The PDK used here is IHP SG13G2 with a modified .lib file: the timing, capacitance and power values were changed, while the .lef, .gds and wire RC files are unchanged. All results below are for the modified .lib, and differ from what the original PDK gives.

===== src/rtl/axi_lite_regfile_if.sv =====
// -----------------------------------------------------------------------------
// axi_lite_regfile_if
// AXI4-Lite slave-side bus bundle used by axi_lite_regfile.
//
// Handshake rule for every channel (AW, W, B, AR, R): a transfer happens on a
// rising clk edge where both valid and ready are 1. A source keeps valid and
// its payload stable until that edge; ready may change freely.
//
// Signals (slave view):
//   awaddr/awvalid -> awready     write address channel
//   wdata/wstrb/wvalid -> wready  write data channel
//   bresp/bvalid <- bready        write response channel (00 OKAY, 10 SLVERR)
//   araddr/arvalid -> arready     read address channel
//   rdata/rresp/rvalid <- rready  read data channel (00 OKAY, 10 SLVERR)
// -----------------------------------------------------------------------------
interface axi_lite_regfile_if #(
    parameter int ADDR_W = 12
) ();
    logic [ADDR_W-1:0] awaddr;
    logic              awvalid;
    logic              awready;
    logic [31:0]       wdata;
    logic [3:0]        wstrb;
    logic              wvalid;
    logic              wready;
    logic [1:0]        bresp;
    logic              bvalid;
    logic              bready;
    logic [ADDR_W-1:0] araddr;
    logic              arvalid;
    logic              arready;
    logic [31:0]       rdata;
    logic [1:0]        rresp;
    logic              rvalid;
    logic              rready;

    modport master (
        output awaddr, awvalid, wdata, wstrb, wvalid, bready, araddr, arvalid, rready,
        input  awready, wready, bresp, bvalid, arready, rdata, rresp, rvalid
    );

    modport slave (
        input  awaddr, awvalid, wdata, wstrb, wvalid, bready, araddr, arvalid, rready,
        output awready, wready, bresp, bvalid, arready, rdata, rresp, rvalid
    );
endinterface


===== src/rtl/axi_lite_regfile.sv =====
// -----------------------------------------------------------------------------
// axi_lite_regfile
// AXI4-Lite slave register file: NCTRL read/write control words with byte-strobe
// merge and per-word write pulses, followed by NSTAT read-only status words.
// Word index = addr[ADDR_W-1:2]; indices past the status block answer SLVERR.
//
// Ports:
//   clk, rst       single clock, synchronous active-high reset
//   s_axi          AXI4-Lite slave bundle (see axi_lite_regfile_if)
//   ctrl_out       flattened control words, word k at [32k+31:32k]
//   ctrl_wr_pulse  one-cycle strobe, bit k set after a write to word k
//   stat_in        flattened status words, captured at the AR handshake
//   dbg_state      current FSM state encoding
// -----------------------------------------------------------------------------
module axi_lite_regfile #(
    parameter int          ADDR_W   = 12,
    parameter int          NCTRL    = 4,
    parameter int          NSTAT    = 4,
    parameter logic [31:0] CTRL_RST = 32'h0
) (
    input  logic                                  clk,
    input  logic                                  rst,
    axi_lite_regfile_if.slave                     s_axi,
    output logic [NCTRL*32-1:0]                   ctrl_out,
    output logic [NCTRL-1:0]                      ctrl_wr_pulse,
    input  logic [((NSTAT > 0) ? NSTAT : 1)*32-1:0] stat_in,
    output logic [2:0]                            dbg_state
);
    localparam int IW = ADDR_W - 2;

    typedef enum logic [2:0] {
        ST_IDLE  = 3'd0,
        ST_WA    = 3'd1,  // address held, waiting for data
        ST_WD    = 3'd2,  // data held, waiting for address
        ST_WRESP = 3'd3,
        ST_RDATA = 3'd4
    } state_t;

    state_t       state, state_n;
    logic [IW-1:0] aw_idx_q;
    logic [31:0]  wdata_q;
    logic [3:0]   wstrb_q;
    logic [31:0]  ctrl_q [NCTRL];
    logic [1:0]   bresp_q, rresp_q;
    logic [31:0]  rdata_q;

    logic          awready_c, wready_c, arready_c;
    logic          aw_cap, w_cap, commit, rd_fire;
    logic [IW-1:0] c_idx;
    logic [31:0]   c_data;
    logic [3:0]    c_strb;
    logic [IW-1:0] aw_idx, ar_idx;
    logic [31:0]   rd_word;
    logic          rd_hit;
    logic          unused_addr_lsbs;

    assign aw_idx = s_axi.awaddr[ADDR_W-1:2];
    assign ar_idx = s_axi.araddr[ADDR_W-1:2];
    assign unused_addr_lsbs = ^{s_axi.awaddr[1:0], s_axi.araddr[1:0]};

    // Next state and channel readiness. Commit is raised in the cycle the
    // second half of a write handshakes; c_* select the held or live half.
    always_comb begin
        state_n   = state;
        awready_c = 1'b0;
        wready_c  = 1'b0;
        arready_c = 1'b0;
        aw_cap    = 1'b0;
        w_cap     = 1'b0;
        commit    = 1'b0;
        rd_fire   = 1'b0;
        c_idx     = aw_idx_q;
        c_data    = wdata_q;
        c_strb    = wstrb_q;
        case (state)
            ST_IDLE: begin
                awready_c = 1'b1;
                wready_c  = 1'b1;
                // Writes take priority: a read is only accepted when no write half is offered.
                arready_c = !(s_axi.awvalid || s_axi.wvalid);
                if (s_axi.awvalid && s_axi.wvalid) begin
                    commit  = 1'b1;
                    c_idx   = aw_idx;
                    c_data  = s_axi.wdata;
                    c_strb  = s_axi.wstrb;
                    state_n = ST_WRESP;
                end else if (s_axi.awvalid) begin
                    aw_cap  = 1'b1;
                    state_n = ST_WA;
                end else if (s_axi.wvalid) begin
                    w_cap   = 1'b1;
                    state_n = ST_WD;
                end else if (s_axi.arvalid) begin
                    rd_fire = 1'b1;
                    state_n = ST_RDATA;
                end
            end
            ST_WA: begin
                wready_c = 1'b1;
                if (s_axi.wvalid) begin
                    commit  = 1'b1;
                    c_data  = s_axi.wdata;
                    c_strb  = s_axi.wstrb;
                    state_n = ST_WRESP;
                end
            end
            ST_WD: begin
                awready_c = 1'b1;
                if (s_axi.awvalid) begin
                    commit  = 1'b1;
                    c_idx   = aw_idx;
                    state_n = ST_WRESP;
                end
            end
            ST_WRESP: if (s_axi.bready) state_n = ST_IDLE;
            ST_RDATA: if (s_axi.rready) state_n = ST_IDLE;
            default:  state_n = ST_IDLE;
        endcase
    end

    // Read decode over the combined control + status map.
    always_comb begin
        rd_word = '0;
        rd_hit  = 1'b0;
        for (int k = 0; k < NCTRL; k++) begin
            if (ar_idx == IW'(k)) begin
                rd_word = ctrl_q[k];
                rd_hit  = 1'b1;
            end
        end
        for (int k = 0; k < NSTAT; k++) begin
            if (ar_idx == IW'(NCTRL + k)) begin
                rd_word = stat_in[32*k +: 32];
                rd_hit  = 1'b1;
            end
        end
    end

    always_ff @(posedge clk) begin
        if (rst) begin
            state         <= ST_IDLE;
            aw_idx_q      <= '0;
            wdata_q       <= '0;
            wstrb_q       <= '0;
            ctrl_wr_pulse <= '0;
            bresp_q       <= 2'b00;
            rresp_q       <= 2'b00;
            rdata_q       <= '0;
            for (int k = 0; k < NCTRL; k++) ctrl_q[k] <= CTRL_RST;
        end else begin
            state         <= state_n;
            ctrl_wr_pulse <= '0;
            if (aw_cap) aw_idx_q <= aw_idx;
            if (w_cap) begin
                wdata_q <= s_axi.wdata;
                wstrb_q <= s_axi.wstrb;
            end
            if (commit) begin
                bresp_q <= 2'b10;
                for (int k = 0; k < NCTRL; k++) begin
                    if (c_idx == IW'(k)) begin
                        for (int b = 0; b < 4; b++) begin
                            if (c_strb[b]) ctrl_q[k][8*b +: 8] <= c_data[8*b +: 8];
                        end
                        // Pulse even with an all-zero strobe: the write still happened.
                        ctrl_wr_pulse[k] <= 1'b1;
                        bresp_q          <= 2'b00;
                    end
                end
            end
            if (rd_fire) begin
                rdata_q <= rd_word;
                rresp_q <= rd_hit ? 2'b00 : 2'b10;
            end
        end
    end

    assign s_axi.awready = awready_c & ~rst;
    assign s_axi.wready  = wready_c & ~rst;
    assign s_axi.arready = arready_c & ~rst;
    assign s_axi.bvalid  = (state == ST_WRESP);
    assign s_axi.bresp   = bresp_q;
    assign s_axi.rvalid  = (state == ST_RDATA);
    assign s_axi.rdata   = rdata_q;
    assign s_axi.rresp   = rresp_q;
    assign dbg_state     = state;

    for (genvar k = 0; k < NCTRL; k++) begin : g_ctrl_out
        assign ctrl_out[32*k +: 32] = ctrl_q[k];
    end
endmodule


===== src/flat_wrapper.sv =====
// flat-port wrapper written by rule: the top's interface ports become plain ports
module axi_lite_regfile_flat 
#(
    parameter int          ADDR_W   = 12,
    parameter int          NCTRL    = 4,
    parameter int          NSTAT    = 4,
    parameter logic [31:0] CTRL_RST = 32'h0
)
  (clk, rst, ctrl_out, ctrl_wr_pulse, stat_in, dbg_state, s_axi_awaddr, s_axi_awvalid, s_axi_wdata, s_axi_wstrb, s_axi_wvalid, s_axi_bready, s_axi_araddr, s_axi_arvalid, s_axi_rready, s_axi_awready, s_axi_wready, s_axi_bresp, s_axi_bvalid, s_axi_arready, s_axi_rdata, s_axi_rresp, s_axi_rvalid);
  axi_lite_regfile_if #(.ADDR_W(ADDR_W)) s_axi_i ();
  input  logic clk;
  input  logic rst;
  output logic [NCTRL*32-1:0] ctrl_out;
  output logic [NCTRL-1:0] ctrl_wr_pulse;
  input  logic [((NSTAT > 0) ? NSTAT : 1)*32-1:0] stat_in;
  output logic [2:0] dbg_state;
  input wire logic [$bits(s_axi_i.awaddr)-1:0] s_axi_awaddr;
  input wire logic [$bits(s_axi_i.awvalid)-1:0] s_axi_awvalid;
  input wire logic [$bits(s_axi_i.wdata)-1:0] s_axi_wdata;
  input wire logic [$bits(s_axi_i.wstrb)-1:0] s_axi_wstrb;
  input wire logic [$bits(s_axi_i.wvalid)-1:0] s_axi_wvalid;
  input wire logic [$bits(s_axi_i.bready)-1:0] s_axi_bready;
  input wire logic [$bits(s_axi_i.araddr)-1:0] s_axi_araddr;
  input wire logic [$bits(s_axi_i.arvalid)-1:0] s_axi_arvalid;
  input wire logic [$bits(s_axi_i.rready)-1:0] s_axi_rready;
  output wire logic [$bits(s_axi_i.awready)-1:0] s_axi_awready;
  output wire logic [$bits(s_axi_i.wready)-1:0] s_axi_wready;
  output wire logic [$bits(s_axi_i.bresp)-1:0] s_axi_bresp;
  output wire logic [$bits(s_axi_i.bvalid)-1:0] s_axi_bvalid;
  output wire logic [$bits(s_axi_i.arready)-1:0] s_axi_arready;
  output wire logic [$bits(s_axi_i.rdata)-1:0] s_axi_rdata;
  output wire logic [$bits(s_axi_i.rresp)-1:0] s_axi_rresp;
  output wire logic [$bits(s_axi_i.rvalid)-1:0] s_axi_rvalid;
  assign s_axi_i.awaddr = s_axi_awaddr;
  assign s_axi_i.awvalid = s_axi_awvalid;
  assign s_axi_i.wdata = s_axi_wdata;
  assign s_axi_i.wstrb = s_axi_wstrb;
  assign s_axi_i.wvalid = s_axi_wvalid;
  assign s_axi_i.bready = s_axi_bready;
  assign s_axi_i.araddr = s_axi_araddr;
  assign s_axi_i.arvalid = s_axi_arvalid;
  assign s_axi_i.rready = s_axi_rready;
  assign s_axi_awready = s_axi_i.awready;
  assign s_axi_wready = s_axi_i.wready;
  assign s_axi_bresp = s_axi_i.bresp;
  assign s_axi_bvalid = s_axi_i.bvalid;
  assign s_axi_arready = s_axi_i.arready;
  assign s_axi_rdata = s_axi_i.rdata;
  assign s_axi_rresp = s_axi_i.rresp;
  assign s_axi_rvalid = s_axi_i.rvalid;
  axi_lite_regfile #(.ADDR_W(ADDR_W), .NCTRL(NCTRL), .NSTAT(NSTAT), .CTRL_RST(CTRL_RST)) u_core (.clk(clk), .rst(rst), .s_axi(s_axi_i), .ctrl_out(ctrl_out), .ctrl_wr_pulse(ctrl_wr_pulse), .stat_in(stat_in), .dbg_state(dbg_state));
endmodule

===== config.mk =====
export PLATFORM = ihp-sg13g2
export DESIGN_NAME = axi_lite_regfile_flat
export DESIGN_NICKNAME = d
export VERILOG_FILES = /design/src/rtl/axi_lite_regfile_if.sv /design/src/rtl/axi_lite_regfile.sv /design/src/flat_wrapper.sv
export SDC_FILE = /design/constraint.sdc
export NUM_CORES = 1
export LEC_CHECK = 0
export ABC_CLOCK_PERIOD_IN_PS = 3000
export BUFFER_PORTS_ARGS = -buffer_cell sg13g2_buf_2
export CORE_ASPECT_RATIO = 0.9
export CORE_UTILIZATION = 55
export CTS_BUF_LIST = sg13g2_buf_8
export CTS_CLUSTER_DIAMETER = 200
export DETAILED_ROUTE_END_ITERATION = 16
export LIB_FILES = /design/modified/sg13g2_stdcell_typ_1p20V_25C.lib
export PLACE_DENSITY = 0.82
export SYNTH_ARGS = -nofsm -noshare
export SYNTH_HDL_FRONTEND = slang
export SYNTH_SLANG_ARGS = --single-unit

===== constraint.sdc =====
create_clock -name clk -period 3 [get_ports clk]
set_input_delay 0 -clock clk [delete_from_list [all_inputs] [get_ports clk]]
set_output_delay 0 -clock clk [all_outputs]
set_load 0.1 [all_outputs]

===== ihp-sg13g2_excerpts/config.mk =====
# Some lines of ihp-sg13g2/config.mk
# The design's config.mk overrides what is set with ?=.
export DONT_USE_CELLS += \
sg13g2_lgcp_1 \
sg13g2_sighold \
sg13g2_slgcp_1 \
sg13g2_dfrbp_2
export MIN_ROUTING_LAYER    ?= Metal2
export MAX_ROUTING_LAYER    ?= Metal5

===== ihp-sg13g2_excerpts/tech.lef =====
# Some lines of ihp-sg13g2/lef/sg13g2_tech.lef
LAYER Metal1
  TYPE ROUTING ;
  DIRECTION HORIZONTAL ;
  PITCH 0.42 ;
  WIDTH 0.16 ;
END Metal1
LAYER Metal2
  TYPE ROUTING ;
  DIRECTION VERTICAL ;
  PITCH 0.48 ;
  WIDTH 0.20 ;
END Metal2
LAYER Metal3
  TYPE ROUTING ;
  DIRECTION HORIZONTAL ;
  PITCH 0.42 ;
  WIDTH 0.20 ;
END Metal3
LAYER Metal4
  TYPE ROUTING ;
  DIRECTION VERTICAL ;
  PITCH 0.48 ;
  WIDTH 0.20 ;
END Metal4
LAYER Metal5
  TYPE ROUTING ;
  DIRECTION HORIZONTAL ;
  PITCH 0.42 ;
  WIDTH 0.20 ;
END Metal5
# Some lines of ihp-sg13g2/lef/sg13g2_stdcell.lef
SITE CoreSite
  CLASS CORE ;
  SIZE 0.48 BY 3.78 ;
END CoreSite

===== ihp-sg13g2_excerpts/setRC.tcl =====
# Some lines of ihp-sg13g2/setRC.tcl
# kohm/um and pF/um, for estimates until the routed wires are extracted.
set_layer_rc -layer Metal2 -resistance 2.53519E-03 -capacitance 1.69121E-04
set_layer_rc -layer Metal3 -resistance 1.54329E-03 -capacitance 1.82832E-04
set_layer_rc -layer Metal4 -resistance 6.31424E-04 -capacitance 1.66454E-04
set_layer_rc -layer Metal5 -resistance 6.84051E-04 -capacitance 8.57431E-05
set_wire_rc -signal -resistance 2.07259E-03 -capacitance 1.73072E-04
set_wire_rc -clock -resistance 2.48603E-03 -capacitance 1.44812E-04

===== ihp-sg13g2_excerpts/modified/cells.lib =====
/* Modified .lib (not the original IHP SG13G2 values) */
/* An excerpt, not the whole library; the values are the modified ones that the flow read. It holds,
   for a selection of cell families, the type with the most total area after synthesis. Some cells
   of the worst setup path after synthesis are included. Delay tables are given for some arcs of
   that path, cut to the rows and columns near its slews and loads. Where several tables fit an
   arc's edges, the slowest sets its delay; tables that set no delay on this path are left out.
   Further tables are examples, with their first few index points only. Everything else is left out.
   */
/* /design/modified/sg13g2_stdcell_typ_1p20V_25C.lib (modified) */
library (sg13g2_stdcell_typ_1p20V_25C) {
  delay_model : table_lookup;
  capacitive_load_unit (1,pf);
  leakage_power_unit : "1pW";
  time_unit : "1ns";
  voltage_unit : "1V";
  nom_voltage : 1.2;
  power_lut_template (POWER_7x7ds1) {
    variable_1 : input_transition_time;
    variable_2 : total_output_net_capacitance;
  }
  lu_table_template (TIMING_DELAY_7x7ds1) {
    variable_1 : input_net_transition;
    variable_2 : total_output_net_capacitance;
  }
  power_lut_template (passive_POWER_7x1ds1) {
    variable_1 : input_transition_time;
  }
  cell (sg13g2_a21oi_1) {
    area : 9.072;
    cell_leakage_power : 49.2251;
    pin (Y) {
      direction : "output";
      function : "!((A1*A2)+B1)";
      max_capacitance : 0.3;
      timing () {
        related_pin : "A1";
        timing_sense : negative_unate;
        timing_type : combinational;
        cell_rise (TIMING_DELAY_7x7ds1) {
          index_1 ("0.0186, 0.0966, 0.174");
          index_2 ("0.001, 0.0234, 0.039");
          values ( \
            "0.0525394, 0.200147, 0.300984", \
            "0.0813655, 0.236501, 0.337813", \
            "0.097145, 0.267066, 0.369667" \
          );
        }
      }
    }
    pin (A1) {
      direction : "input";
      capacitance : 0.00310434;
      rise_capacitance : 0.0030755;
      fall_capacitance : 0.00313318;
    }
    pin (A2) {
      direction : "input";
      capacitance : 0.00314097;
      rise_capacitance : 0.00318869;
      fall_capacitance : 0.00309325;
    }
    pin (B1) {
      direction : "input";
      capacitance : 0.00296464;
      rise_capacitance : 0.00303726;
      fall_capacitance : 0.00289202;
    }
  }
  cell (sg13g2_and2_1) {
    area : 9.072;
    cell_leakage_power : 116.969;
    pin (X) {
      direction : "output";
      function : "(A*B)";
      max_capacitance : 0.3;
      timing () {
        related_pin : "A";
        timing_sense : positive_unate;
        timing_type : combinational;
        cell_rise (TIMING_DELAY_7x7ds1) {
          index_1 ("0.0186, 0.0966, 0.174");
          index_2 ("0.001, 0.0234, 0.039");
          values ( \
            "0.0841978, 0.171554, 0.227057", \
            "0.125079, 0.213671, 0.269077", \
            "0.151906, 0.241548, 0.297241" \
          );
        }
      }
    }
    pin (A) {
      direction : "input";
      capacitance : 0.00261884;
      rise_capacitance : 0.0026207;
      fall_capacitance : 0.00261696;
    }
    pin (B) {
      direction : "input";
      capacitance : 0.0026122;
      rise_capacitance : 0.00266718;
      fall_capacitance : 0.00255722;
    }
  }
  cell (sg13g2_buf_1) {
    area : 7.2576;
    cell_leakage_power : 62.8807;
    pin (X) {
      direction : "output";
      function : "A";
      max_capacitance : 0.3;
    }
    pin (A) {
      direction : "input";
      capacitance : 0.00262553;
      rise_capacitance : 0.00265957;
      fall_capacitance : 0.0025915;
    }
  }
  cell (sg13g2_buf_4) {
    area : 14.5152;
    pin (X) {
      direction : "output";
      function : "A";
      max_capacitance : 1.2;
      timing () {
        related_pin : "A";
        timing_sense : positive_unate;
        timing_type : combinational;
        cell_rise (TIMING_DELAY_7x7ds1) {
          index_1 ("0.0186, 0.0966");
          index_2 ("0.001, 0.0936, 0.156");
          values ( \
            "0.102751, 0.212384, 0.276216", \
            "0.163215, 0.274563, 0.338063" \
          );
        }
      }
    }
    pin (A) {
      direction : "input";
      capacitance : 0.00429449;
      rise_capacitance : 0.00447667;
      fall_capacitance : 0.00411233;
    }
  }
  cell (sg13g2_buf_8) {
    area : 23.5872;
    pin (X) {
      direction : "output";
      function : "A";
      max_capacitance : 2.4;
      timing () {
        related_pin : "A";
        timing_sense : positive_unate;
        timing_type : combinational;
        cell_fall (TIMING_DELAY_7x7ds1) {
          index_1 ("0.0186, 0.0966, 0.174");
          index_2 ("0.001, 0.1872");
          values ( \
            "0.0914092, 0.186447", \
            "0.145287, 0.242079", \
            "0.181159, 0.281088" \
          );
        }
      }
    }
    pin (A) {
      direction : "input";
      capacitance : 0.0099363;
      rise_capacitance : 0.0101023;
      fall_capacitance : 0.00977036;
    }
  }
  cell (sg13g2_dfrbpq_1) {
    area : 48.9888;
    cell_leakage_power : 275.679;
    pin (Q) {
      direction : "output";
      function : "IQ";
      max_capacitance : 0.3;
      timing () {
        related_pin : "CLK";
        timing_sense : non_unate;
        timing_type : rising_edge;
        cell_rise (TIMING_DELAY_7x7ds1) {
          index_1 ("0.0186, 0.0966, 0.174");
          index_2 ("0.108, 0.18");
          values ( \
            "0.483661, 0.694789", \
            "0.523923, 0.735185", \
            "0.550941, 0.76212" \
          );
        }
      }
    }
    pin (CLK) {
      direction : "input";
      capacitance : 0.00307434;
      rise_capacitance : 0.00329598;
      fall_capacitance : 0.00281577;
      internal_power () {
        rise_power (passive_POWER_7x1ds1) {
          index_1 ("0.0186, 0.0966, 0.174");
          values ( \
            "0.0102735, 0.00991427, 0.00993882" \
          );
        }
      }
    }
    pin (D) {
      direction : "input";
      capacitance : 0.00157578;
      rise_capacitance : 0.00156458;
      fall_capacitance : 0.00158699;
    }
    pin (RESET_B) {
      direction : "input";
      capacitance : 0.00564619;
      rise_capacitance : 0.00565721;
      fall_capacitance : 0.005637;
    }
    ff (IQ,IQN) {
      clear : "RESET_B'";
      clocked_on : "CLK";
      next_state : "D";
    }
  }
  cell (sg13g2_inv_1) {
    area : 5.4432;
    cell_leakage_power : 53.5527;
    pin (Y) {
      direction : "output";
      function : "!(A)";
      max_capacitance : 0.3;
      timing () {
        related_pin : "A";
        timing_sense : negative_unate;
        timing_type : combinational;
        cell_rise (TIMING_DELAY_7x7ds1) {
          index_1 ("0.0186, 0.0966");
          index_2 ("0.001, 0.0234, 0.039");
          values ( \
            "0.0351656, 0.145174, 0.219114", \
            "0.0681151, 0.217818, 0.294705" \
          );
        }
      }
    }
    pin (A) {
      direction : "input";
      capacitance : 0.00283878;
      rise_capacitance : 0.00289001;
      fall_capacitance : 0.00278755;
    }
  }
  cell (sg13g2_mux2_1) {
    area : 18.144;
    cell_leakage_power : 145.34;
    pin (X) {
      direction : "output";
      function : "(!S*A0)+(S*A1)";
      max_capacitance : 0.3;
      timing () {
        related_pin : "S";
        timing_sense : negative_unate;
        timing_type : combinational;
        when : "(A0 * !A1)";
        cell_fall (TIMING_DELAY_7x7ds1) {
          index_1 ("0.0186, 0.0966");
          index_2 ("0.001, 0.0234, 0.039");
          values ( \
            "0.231474, 0.341822, 0.402154", \
            "0.287227, 0.397455, 0.457991" \
          );
        }
      }
      internal_power () {
        related_pin : "S";
        rise_power (POWER_7x7ds1) {
          index_1 ("0.0186, 0.0966, 0.174");
          index_2 ("0.001, 0.0234, 0.039");
          values ( \
            "0.00707988, 0.00737675, 0.0073982", \
            "0.00700864, 0.00729045, 0.007336", \
            "0.0069843, 0.00721089, 0.00725894" \
          );
        }
      }
    }
    pin (A0) {
      direction : "input";
      capacitance : 0.00241908;
      rise_capacitance : 0.00245602;
      fall_capacitance : 0.00238213;
    }
    pin (A1) {
      direction : "input";
      capacitance : 0.00250961;
      rise_capacitance : 0.0025464;
      fall_capacitance : 0.00247282;
    }
    pin (S) {
      direction : "input";
      capacitance : 0.00439377;
      rise_capacitance : 0.00443403;
      fall_capacitance : 0.00435351;
    }
  }
  cell (sg13g2_nand2_1) {
    area : 7.2576;
    cell_leakage_power : 41.4353;
    pin (Y) {
      direction : "output";
      function : "!(A*B)";
      max_capacitance : 0.3;
    }
    pin (A) {
      direction : "input";
      capacitance : 0.00259734;
      rise_capacitance : 0.00263488;
      fall_capacitance : 0.0025598;
    }
    pin (B) {
      direction : "input";
      capacitance : 0.00268031;
      rise_capacitance : 0.00278643;
      fall_capacitance : 0.00257418;
    }
  }
  cell (sg13g2_nand4_1) {
    area : 10.8864;
    pin (Y) {
      direction : "output";
      function : "!(A*B*C*D)";
      max_capacitance : 0.3;
      timing () {
        related_pin : "B";
        timing_sense : negative_unate;
        timing_type : combinational;
        cell_rise (TIMING_DELAY_7x7ds1) {
          index_1 ("0.0186, 0.0966");
          index_2 ("0.001, 0.0234");
          values ( \
            "0.0340553, 0.103176", \
            "0.0652768, 0.150607" \
          );
        }
      }
    }
    pin (A) {
      direction : "input";
      capacitance : 0.00258393;
      rise_capacitance : 0.00261222;
      fall_capacitance : 0.00255562;
    }
    pin (B) {
      direction : "input";
      capacitance : 0.00270931;
      rise_capacitance : 0.00279628;
      fall_capacitance : 0.00262232;
    }
    pin (C) {
      direction : "input";
      capacitance : 0.00272616;
      rise_capacitance : 0.00282458;
      fall_capacitance : 0.00262775;
    }
    pin (D) {
      direction : "input";
      capacitance : 0.00269941;
      rise_capacitance : 0.00280914;
      fall_capacitance : 0.00258968;
    }
  }
  cell (sg13g2_nor2_2) {
    area : 10.8864;
    pin (Y) {
      direction : "output";
      function : "!(A+B)";
      max_capacitance : 0.3;
      timing () {
        related_pin : "A";
        timing_sense : negative_unate;
        timing_type : combinational;
        cell_fall (TIMING_DELAY_7x7ds1) {
          index_1 ("0.0186, 0.0966");
          index_2 ("0.001, 0.0234");
          values ( \
            "0.0366494, 0.0787662", \
            "0.0757793, 0.142547" \
          );
        }
      }
    }
    pin (A) {
      direction : "input";
      capacitance : 0.00464266;
      rise_capacitance : 0.00460608;
      fall_capacitance : 0.00467923;
    }
    pin (B) {
      direction : "input";
      capacitance : 0.00448346;
      rise_capacitance : 0.0046009;
      fall_capacitance : 0.00436601;
    }
  }
  cell (sg13g2_nor2b_1) {
    area : 9.072;
    cell_leakage_power : 70.3393;
    pin (Y) {
      direction : "output";
      function : "!(A+!B_N)";
      max_capacitance : 0.3;
      internal_power () {
        related_pin : "B_N";
        rise_power (POWER_7x7ds1) {
          index_1 ("0.0186, 0.0966, 0.174");
          index_2 ("0.001, 0.0234, 0.039");
          values ( \
            "0.00340536, 0.0035359, 0.00352658", \
            "0.0033276, 0.00349469, 0.00356781", \
            "0.00330157, 0.00345504, 0.00346037" \
          );
        }
      }
    }
    pin (A) {
      direction : "input";
      capacitance : 0.00233878;
      rise_capacitance : 0.0023979;
      fall_capacitance : 0.00227966;
    }
    pin (B_N) {
      direction : "input";
      capacitance : 0.00181274;
      rise_capacitance : 0.0018369;
      fall_capacitance : 0.00178859;
    }
  }
  cell (sg13g2_o21ai_1) {
    area : 9.072;
    cell_leakage_power : 55.7216;
    pin (Y) {
      direction : "output";
      function : "!((A1+A2)*B1)";
      max_capacitance : 0.3;
      timing () {
        related_pin : "A1";
        timing_sense : negative_unate;
        timing_type : combinational;
        cell_rise (TIMING_DELAY_7x7ds1) {
          index_1 ("0.0186, 0.0966, 0.174");
          index_2 ("0.001, 0.0234");
          values ( \
            "0.113631, 0.380166", \
            "0.162092, 0.435254", \
            "0.193603, 0.4824" \
          );
        }
      }
    }
    pin (A1) {
      direction : "input";
      capacitance : 0.00340527;
      rise_capacitance : 0.00349882;
      fall_capacitance : 0.00331171;
    }
    pin (A2) {
      direction : "input";
      capacitance : 0.00337401;
      rise_capacitance : 0.00356282;
      fall_capacitance : 0.0031852;
    }
    pin (B1) {
      direction : "input";
      capacitance : 0.00324173;
      rise_capacitance : 0.00333262;
      fall_capacitance : 0.00315084;
    }
  }
  cell (sg13g2_or2_1) {
    area : 9.072;
    cell_leakage_power : 62.0433;
    pin (X) {
      direction : "output";
      function : "(A+B)";
      max_capacitance : 0.3;
      timing () {
        related_pin : "A";
        timing_sense : positive_unate;
        timing_type : combinational;
        cell_rise (TIMING_DELAY_7x7ds1) {
          index_1 ("0.0186, 0.0966");
          index_2 ("0.001, 0.0234");
          values ( \
            "0.0569304, 0.123564", \
            "0.0944657, 0.161628" \
          );
        }
      }
    }
    pin (A) {
      direction : "input";
      capacitance : 0.00254281;
      rise_capacitance : 0.00253308;
      fall_capacitance : 0.00255254;
    }
    pin (B) {
      direction : "input";
      capacitance : 0.00236603;
      rise_capacitance : 0.00241943;
      fall_capacitance : 0.00231263;
    }
  }
  cell (sg13g2_tiehi) {
    area : 7.2576;
    cell_leakage_power : 33.6783;
    pin (L_HI) {
      direction : "output";
      function : "1";
    }
  }
}

# results with the modified .lib
After elaboration in Yosys (flattened, before gate mapping) --
Memories as Yosys holds them, arrays and structs flattened. Index checks and enable logic that the tools add are counted.
Operators by class: bitwise logic cells 21, shift operators 0, eq/ne operators 19, reductions and logical operators 10, divide/modulo/power cells 0, mux-type cells 146, multipliers 0, magnitude comparators 0, add/subtract/negate cells 0
Operator list (count):
- $mux W32 | 10
- $mux W8 | 16
- $mux W1 | 98
- $pmux W32 S2 | 1
- $eq A10 B2 Y1 const B | 4
- $eq A10 B3 Y1 const B | 4
- $mux W3 | 8
- $eq A10 B1 Y1 const B | 2
- $logic_not A10 Y1 | 2
- $mux W10 | 2
- $pmux W10 S2 | 1
- $or A1 B1 Y1 | 16
- $pmux W3 S5 | 1
- $mux W2 | 5
- $mux W4 | 2
- $ne A2 B2 Y1 const B | 4
- $pmux W4 S2 | 1
- $eq A3 B2 Y1 const B | 2
- $reduce_or A2 Y1 | 3
- $ne A5 B4 Y1 const B | 1
- $reduce_and A5 Y1 | 1
- $and A1 B1 Y1 | 3
- $eq A3 B1 Y1 const B | 1
- $eq A3 B3 Y1 const B | 1
- 6 further kinds | 7
Word-level totals: memory bits (read-only) 0, output and inout bits 176, memory bits (writable) 128, register bits after elaboration 89, memories kept 1, latch bits 0
Memory list:
- u_core.ctrl_q | words 4, width 32, rd ports 4, clocked after Yosys merged registers in 0, wr ports 4, line axi_lite_regfile.sv:43 | logic [31:0] ctrl_q [NCTRL];

Logic depth before layout (Yosys ltp) --
word-level depth 10, depth in mapped cells 9

Worst setup path before layout --
OpenSTA, ideal clock, no wires.
path kind flip-flop to flip-flop, start point register u_core.state[1], in the netlist u_core.dbg_state[1], end point memory u_core.ctrl_q[3][4], in the netlist u_core.ctrl_q[0][100], data required time 2862 ps, clock period less this slack 2519 ps, arrival 2381 ps, library setup time 138 ps, cell stages (with the launch flop) 10, slack 481 ps, cells stage by stage dfrbpq_1 buf_8 nor2_2 nor4_2 mux2_2 buf_8 buf_16 nand4_1 buf_4 mux2_1
RTL lines:
- from (decl) | line axi_lite_regfile.sv:39 | state_t state, state_n;
- from (signal assigned) | line axi_lite_regfile.sv:151 | state <= state_n;
- to (decl) | line axi_lite_regfile.sv:43

Final worst setup path --
start point register u_core.state[0], in the netlist u_core.dbg_state[0], end point register u_core.rdata_q[22], in the netlist u_core.s_axi.rdata[22]
On the way: longest elaborated chain between the ends 2
RTL lines:
- $logic_not A3 Y1 | line axi_lite_regfile.sv:75 | case (state)
- $mux W1 | line axi_lite_regfile.sv:75
- to (signal assigned) | line axi_lite_regfile.sv:172 | rdata_q <= rd_word;
- to (decl) | line axi_lite_regfile.sv:45 | logic [31:0] rdata_q;
Every way passes these cells. A chain may end at the register's enable or synchronous reset.

Use of the excerpt's cells after synthesis --
Cells by type:
- dfrbpq_1 | count 215, area of all instances 10532.6 sq um
- mux2_1 | count 229, area of all instances 4155.0 sq um
- nor2b_1 | count 152, area of all instances 1378.9 sq um
- nand2_1 | count 103, area of all instances 747.5 sq um
- a21oi_1 | count 80, area of all instances 725.8 sq um
- buf_1 | count 76, area of all instances 551.6 sq um
- o21ai_1 | count 55, area of all instances 499.0 sq um
- and2_1 | count 36, area of all instances 326.6 sq um
- nand4_1 | count 22, area of all instances 239.5 sq um
- buf_4 | count 10, area of all instances 145.2 sq um
- inv_1 | count 14, area of all instances 76.2 sq um
- buf_8 | count 3, area of all instances 70.8 sq um
- or2_1 | count 2, area of all instances 18.1 sq um
- nor2_2 | count 1, area of all instances 10.9 sq um
- tiehi | count 1, area of all instances 7.3 sq um
- types not in the excerpt (19) | count 224, area of all instances 2632.7 sq um
- all cells | count 1223, area of all instances 22117.6 sq um

Worst setup path after synthesis, arc by arc --
OpenSTA, ideal clock, no wires.
Start of the path: path kind flip-flop to flip-flop, clock arrival at the launching flip-flop 0.0000 ns
Arc by arc:
- dfrbpq_1 | arc CLK to Q, transitions rise to rise, input slew 0.0000 ns, load capacitance 0.1101 pF, cell delay 0.4802 ns
- buf_8 | arc A to X, transitions rise to rise, input slew 0.4778 ns, load capacitance 0.0257 pF, cell delay 0.2733 ns
- nor2_2 | arc A to Y, transitions rise to fall, input slew 0.0668 ns, load capacitance 0.0091 pF, cell delay 0.0816 ns
- nor4_2 | arc D to Y, transitions fall to rise, input slew 0.0534 ns, load capacitance 0.0222 pF, cell delay 0.3126 ns
- mux2_2 | arc S to X, transitions rise to fall, input slew 0.4106 ns, load capacitance 0.0098 pF, cell delay 0.4542 ns
- buf_8 | arc A to X, transitions fall to fall, input slew 0.0826 ns, load capacitance 0.0404 pF, cell delay 0.1561 ns
- buf_16 | arc A to X, transitions fall to fall, input slew 0.0472 ns, load capacitance 0.0260 pF, cell delay 0.1177 ns
- nand4_1 | arc B to Y, transitions fall to rise, input slew 0.0317 ns, load capacitance 0.0045 pF, cell delay 0.0504 ns
- buf_4 | arc A to X, transitions rise to rise, input slew 0.0634 ns, load capacitance 0.0355 pF, cell delay 0.1786 ns
- mux2_1 | arc S to X, transitions rise to fall, input slew 0.0772 ns, load capacitance 0.0016 pF, cell delay 0.2762 ns
At the end point: arrival 2.3810 ns, data required time 2.8620 ns, slack 0.4809 ns

# results with the modified .lib
==> summary.txt <==
Status
  – Run status: finished, final reports clean

Route
  – Total routed wirelength: ~65 mm
  – Routed WL per cell: about 34 um
  – Routed vias/inst: just over 6
  – Count of antenna-violating nets left after detailed routing: 0
  – Number of DRC markers after the initial detailed-route iteration: around 870
  – Number of iterations in the first detailed-routing pass: 5
  – Number of remaining DRC errors: 0
  – Total number of vias: roughly 12,000

Placed design
  – Final RePlAce weighted congestion: ~0.60
  – Count of input and output buffers: 364
  – Half-perimeter wire length of the detailed placement result: roughly 53 mm

Setup path
  – Critical Path RT: between 3 and 4 ns
  – Slowest cell on the critical path: sg13g2_dlygate4sd3_1
  – Arrival time of the worst setup path: between 3 and 4 ns
  – Kind of end point of the critical path: register
  – Maximum fanout along the worst path: 8
  – Maximum cell stage delay along the critical path: between 0.5 and 0.6 ns
  – Startpoint class of the critical path: register
  – Crit path kind: register to register
  – Most common cell type on the critical path: sg13g2_buf_1
  – Sequence of cells on the critical path: buf_1 -> nor3_2 -> nand3_1 -> buf_2 -> buf_1 -> buf_1 -> nor2_1 -> a21oi_1 -> dlygate4sd3_1

Die
  – Chip Height: between 200 and 250 um
  – Site row count: slightly below 50
  – Number of top-level design ports: ~370
  – Initial core utilization: between 50% and 60%
  – Floorplan Core Area: 39,030 um^2
  – Die Span X: roughly 250 um
  – Number of tapcells: 0
  – Total Die Area: approximately 55,000 um^2

Timing
  – Final hold violation count: 0
  – Unrepaired setup endpoints after global routing: no
  – Fraction of the cycle the final worst path needs: between 90% and 100%
  – Sum of negative setup slack: 0 ns
  – Achievable clock frequency: ~360 MHz
  – Setup clock skew after layout: ~0.011 ns
  – Slew of the pin with the lowest slew margin: slightly above 0.9 ns
  – Max-fanout violation count: 0
  – Number of max-slew violations in the final report: 0
  – Rel. slew slack: a little under two thirds
  – Minimum period implied by the final worst setup slack: around 2.8 ns
  – Final number of setup-violating endpoints: 0

CTS
  – Buffer count from post-CTS setup fixing: 0
  – Number of buffers between clock root and the deepest sink: 3
  – Clock tree from TritonCTS: done
  – Number of H-tree levels: 2
  – Root buffer selected by CTS: sg13g2_buf_8
  – Clock buffers created by TritonCTS: 32
  – Clock tree sinks: around 220
  – Clock edge transition at the registers on the reported setup and hold paths: 0.05 ns
  – Clock latency on the worst-skew pair: 0.45 ns

Logic synthesis
  – Part of the Yosys area used for sequential elements: ~48%
  – Distinct cell type count of the synthesized netlist: 34
  – Post-Syn Area per Cell: about 18 um^2
  – Post-synth top flop: sg13g2_dfrbpq_1
  – Post-Synthesis Cells: approximately 1,200
  – Synthesized cell area: 22,120 um^2
  – Post-synthesis sequential element count: 215
  – Number of warnings reported in the yosys synthesis log: 1

Cells and area
  – Most frequent standard cell in the layout excluding fill and tap cells: sg13g2_buf_2
  – Layout cell share with drive strength beyond 1: between 20% and 30%
  – Synth-to-layout area growth: 30.15%
  – Net total in the final layout: roughly 2,100
  – End-of-flow core utilization: about 74%
  – Highest-count cells in the layout ignoring fill and taps: 369 x sg13g2_buf_2, 229 x sg13g2_mux2_1, 215 x sg13g2_dfrbpq_1, 215 x sg13g2_tiehi, 152 x sg13g2_nor2b_1
  – Antenna diode count: 0

Pwr
  – Peak supply drop: 4.480 mV
  – Pwr Density: roughly 230 nW/um^2
  – Reported leakage power: between 400 and 500 nW

Global routing
  – Overflow after GRT: 0
  – GRT Total Usage: around 15%
  – Wire length of the first global-routing pass: ~94 mm
  – Antenna violations before repair: 0
  – Via count of the first global-routing pass: roughly 12,000
  – Pin count of the biggest net entering global routing: 9

Run
  – # Max-Cap Violations: 0

Worst hold path
  – Class of the tightest hold or removal check: input port to register
-- final timing paths --
| check | endpoint | slack (ns) | start | depth (start not counted) |
|---|---|---|---|---|
| worst min register to register | u_core.wdata_q[23] | 0.33 | u_core.wdata_q[23] | 2 |
| worst min-delay path | u_core.s_axi.rdata[29] | 0.04 | stat_in[93] | 5 |
| worst max-delay path | u_core.s_axi.rdata[22] | 0.20 | u_core.dbg_state[0] | 9 |
| worst max register to register | u_core.s_axi.rdata[22] | 0.20 | u_core.dbg_state[0] | 9 |
-- final cells by class --
class	count	area (um^2)
clock inverters	1	5.443
clock buffers	33	778.4
inverters	15	83.46
fillers	1737	10240
repair buffers	551	5322
tie cells	217	1575
flip-flops and latches	215	10530
multi-input cells	880	10490
-- kinds of logic (layout without fill, tap and decap cells) --
| kind of cell | count (synthesis) | count (layout) | share of synthesized area [%] |
|---|---|---|---|
| flip-flops | 215 | 215 | 47.62 |
| other | 2 | 217 | 0.06563 |
| AND/OR/NAND/NOR | 433 | 433 | 17.25 |
| multiplexers | 241 | 241 | 20.77 |
| buffers and inverters | 126 | 600 | 4.914 |
| AO/OA/AOI/OAI | 206 | 206 | 9.377 |
-- flip-flops by register name, summed over array words and instances (netlist names) --
register / cells
u_core.ctrl_q: 128
u_core.s_axi.rdata: 32
u_core.wdata_q: 32
u_core.aw_idx_q: 10
u_core.ctrl_wr_pulse: 4
u_core.wstrb_q: 4
u_core.dbg_state: 3
u_core.s_axi.bresp: 1
u_core.s_axi.rresp: 1
-- worst max-delay path: cells and delay by family (launching register included) --
kind / cells / cell delay (ns)
buf+inv: 5 / 1.65
flops: 1 / 0.23
simple gates: 3 / 0.70
compound gates: 1 / 0.09
-- through the flow --
| step | hold slack (ns) | total power (W) | instance area [um^2] | setup slack [ns] | cells |
|---|---|---|---|---|---|
| final | 0.04214 | 0.006575 | 28790 | 0.1952 | 1912 |
| after CTS | 0.0008741 | 0.006545 | 28780 | 0.1420 | 1912 |
| after floorplan | 0.1188 | 0.004592 | 23680 | 0.4809 | 1438 |
| after global routing | 0.02068 | 0.006756 | 28790 | 0.04113 | 1912 |
| after detailed placement | 0.2323 | 0.004875 | 26820 | 0.2704 | 1806 |
| after global placement | 0.2254 | 0.004849 | 26820 | 0.3951 | 1806 |
-- synthesized netlist by cell type, types with 25 or more instances --
cell type / number / area share (%)
sg13g2_dfrbpq_1: 215 / 48
sg13g2_buf_1: 76 / 2.5
sg13g2_and2_1: 36 / 1.5
sg13g2_o21ai_1: 55 / 2.3
sg13g2_a22oi_1: 47 / 2.3
sg13g2_mux2_1: 229 / 19
sg13g2_a21oi_1: 80 / 3.3
sg13g2_nor3_1: 25 / 1.0
sg13g2_nand3_1: 29 / 1.2
sg13g2_nor2_1: 35 / 1.1
sg13g2_nor2b_1: 152 / 6.2
sg13g2_nand2_1: 103 / 3.4
-- where the power goes --
part           internal, W  switching (W)
combinational     0.000416       0.000736
sequential         0.00372      0.0000435
clock             0.000886       0.000775
-- layer usage --
metal	vias to the layer above	track usage, %	routed length (um)
Metal3	474	24.06	29750
Metal4	9	0.8884	3871
Metal2	5413	36.74	31680
Metal1	5660	-	-
Metal5	-	0	59
-- what timing repair did --
| action | CTS | global route |
|---|---|---|
| gates resized for setup | 0 | 1 |
| endpoints found under the hold margin | 61 | 0 |
| hold buffers | 72 | 0 |
| endpoints found under the setup margin | 0 | 2 |
Note: power is estimated with default switching activity, not from simulation.
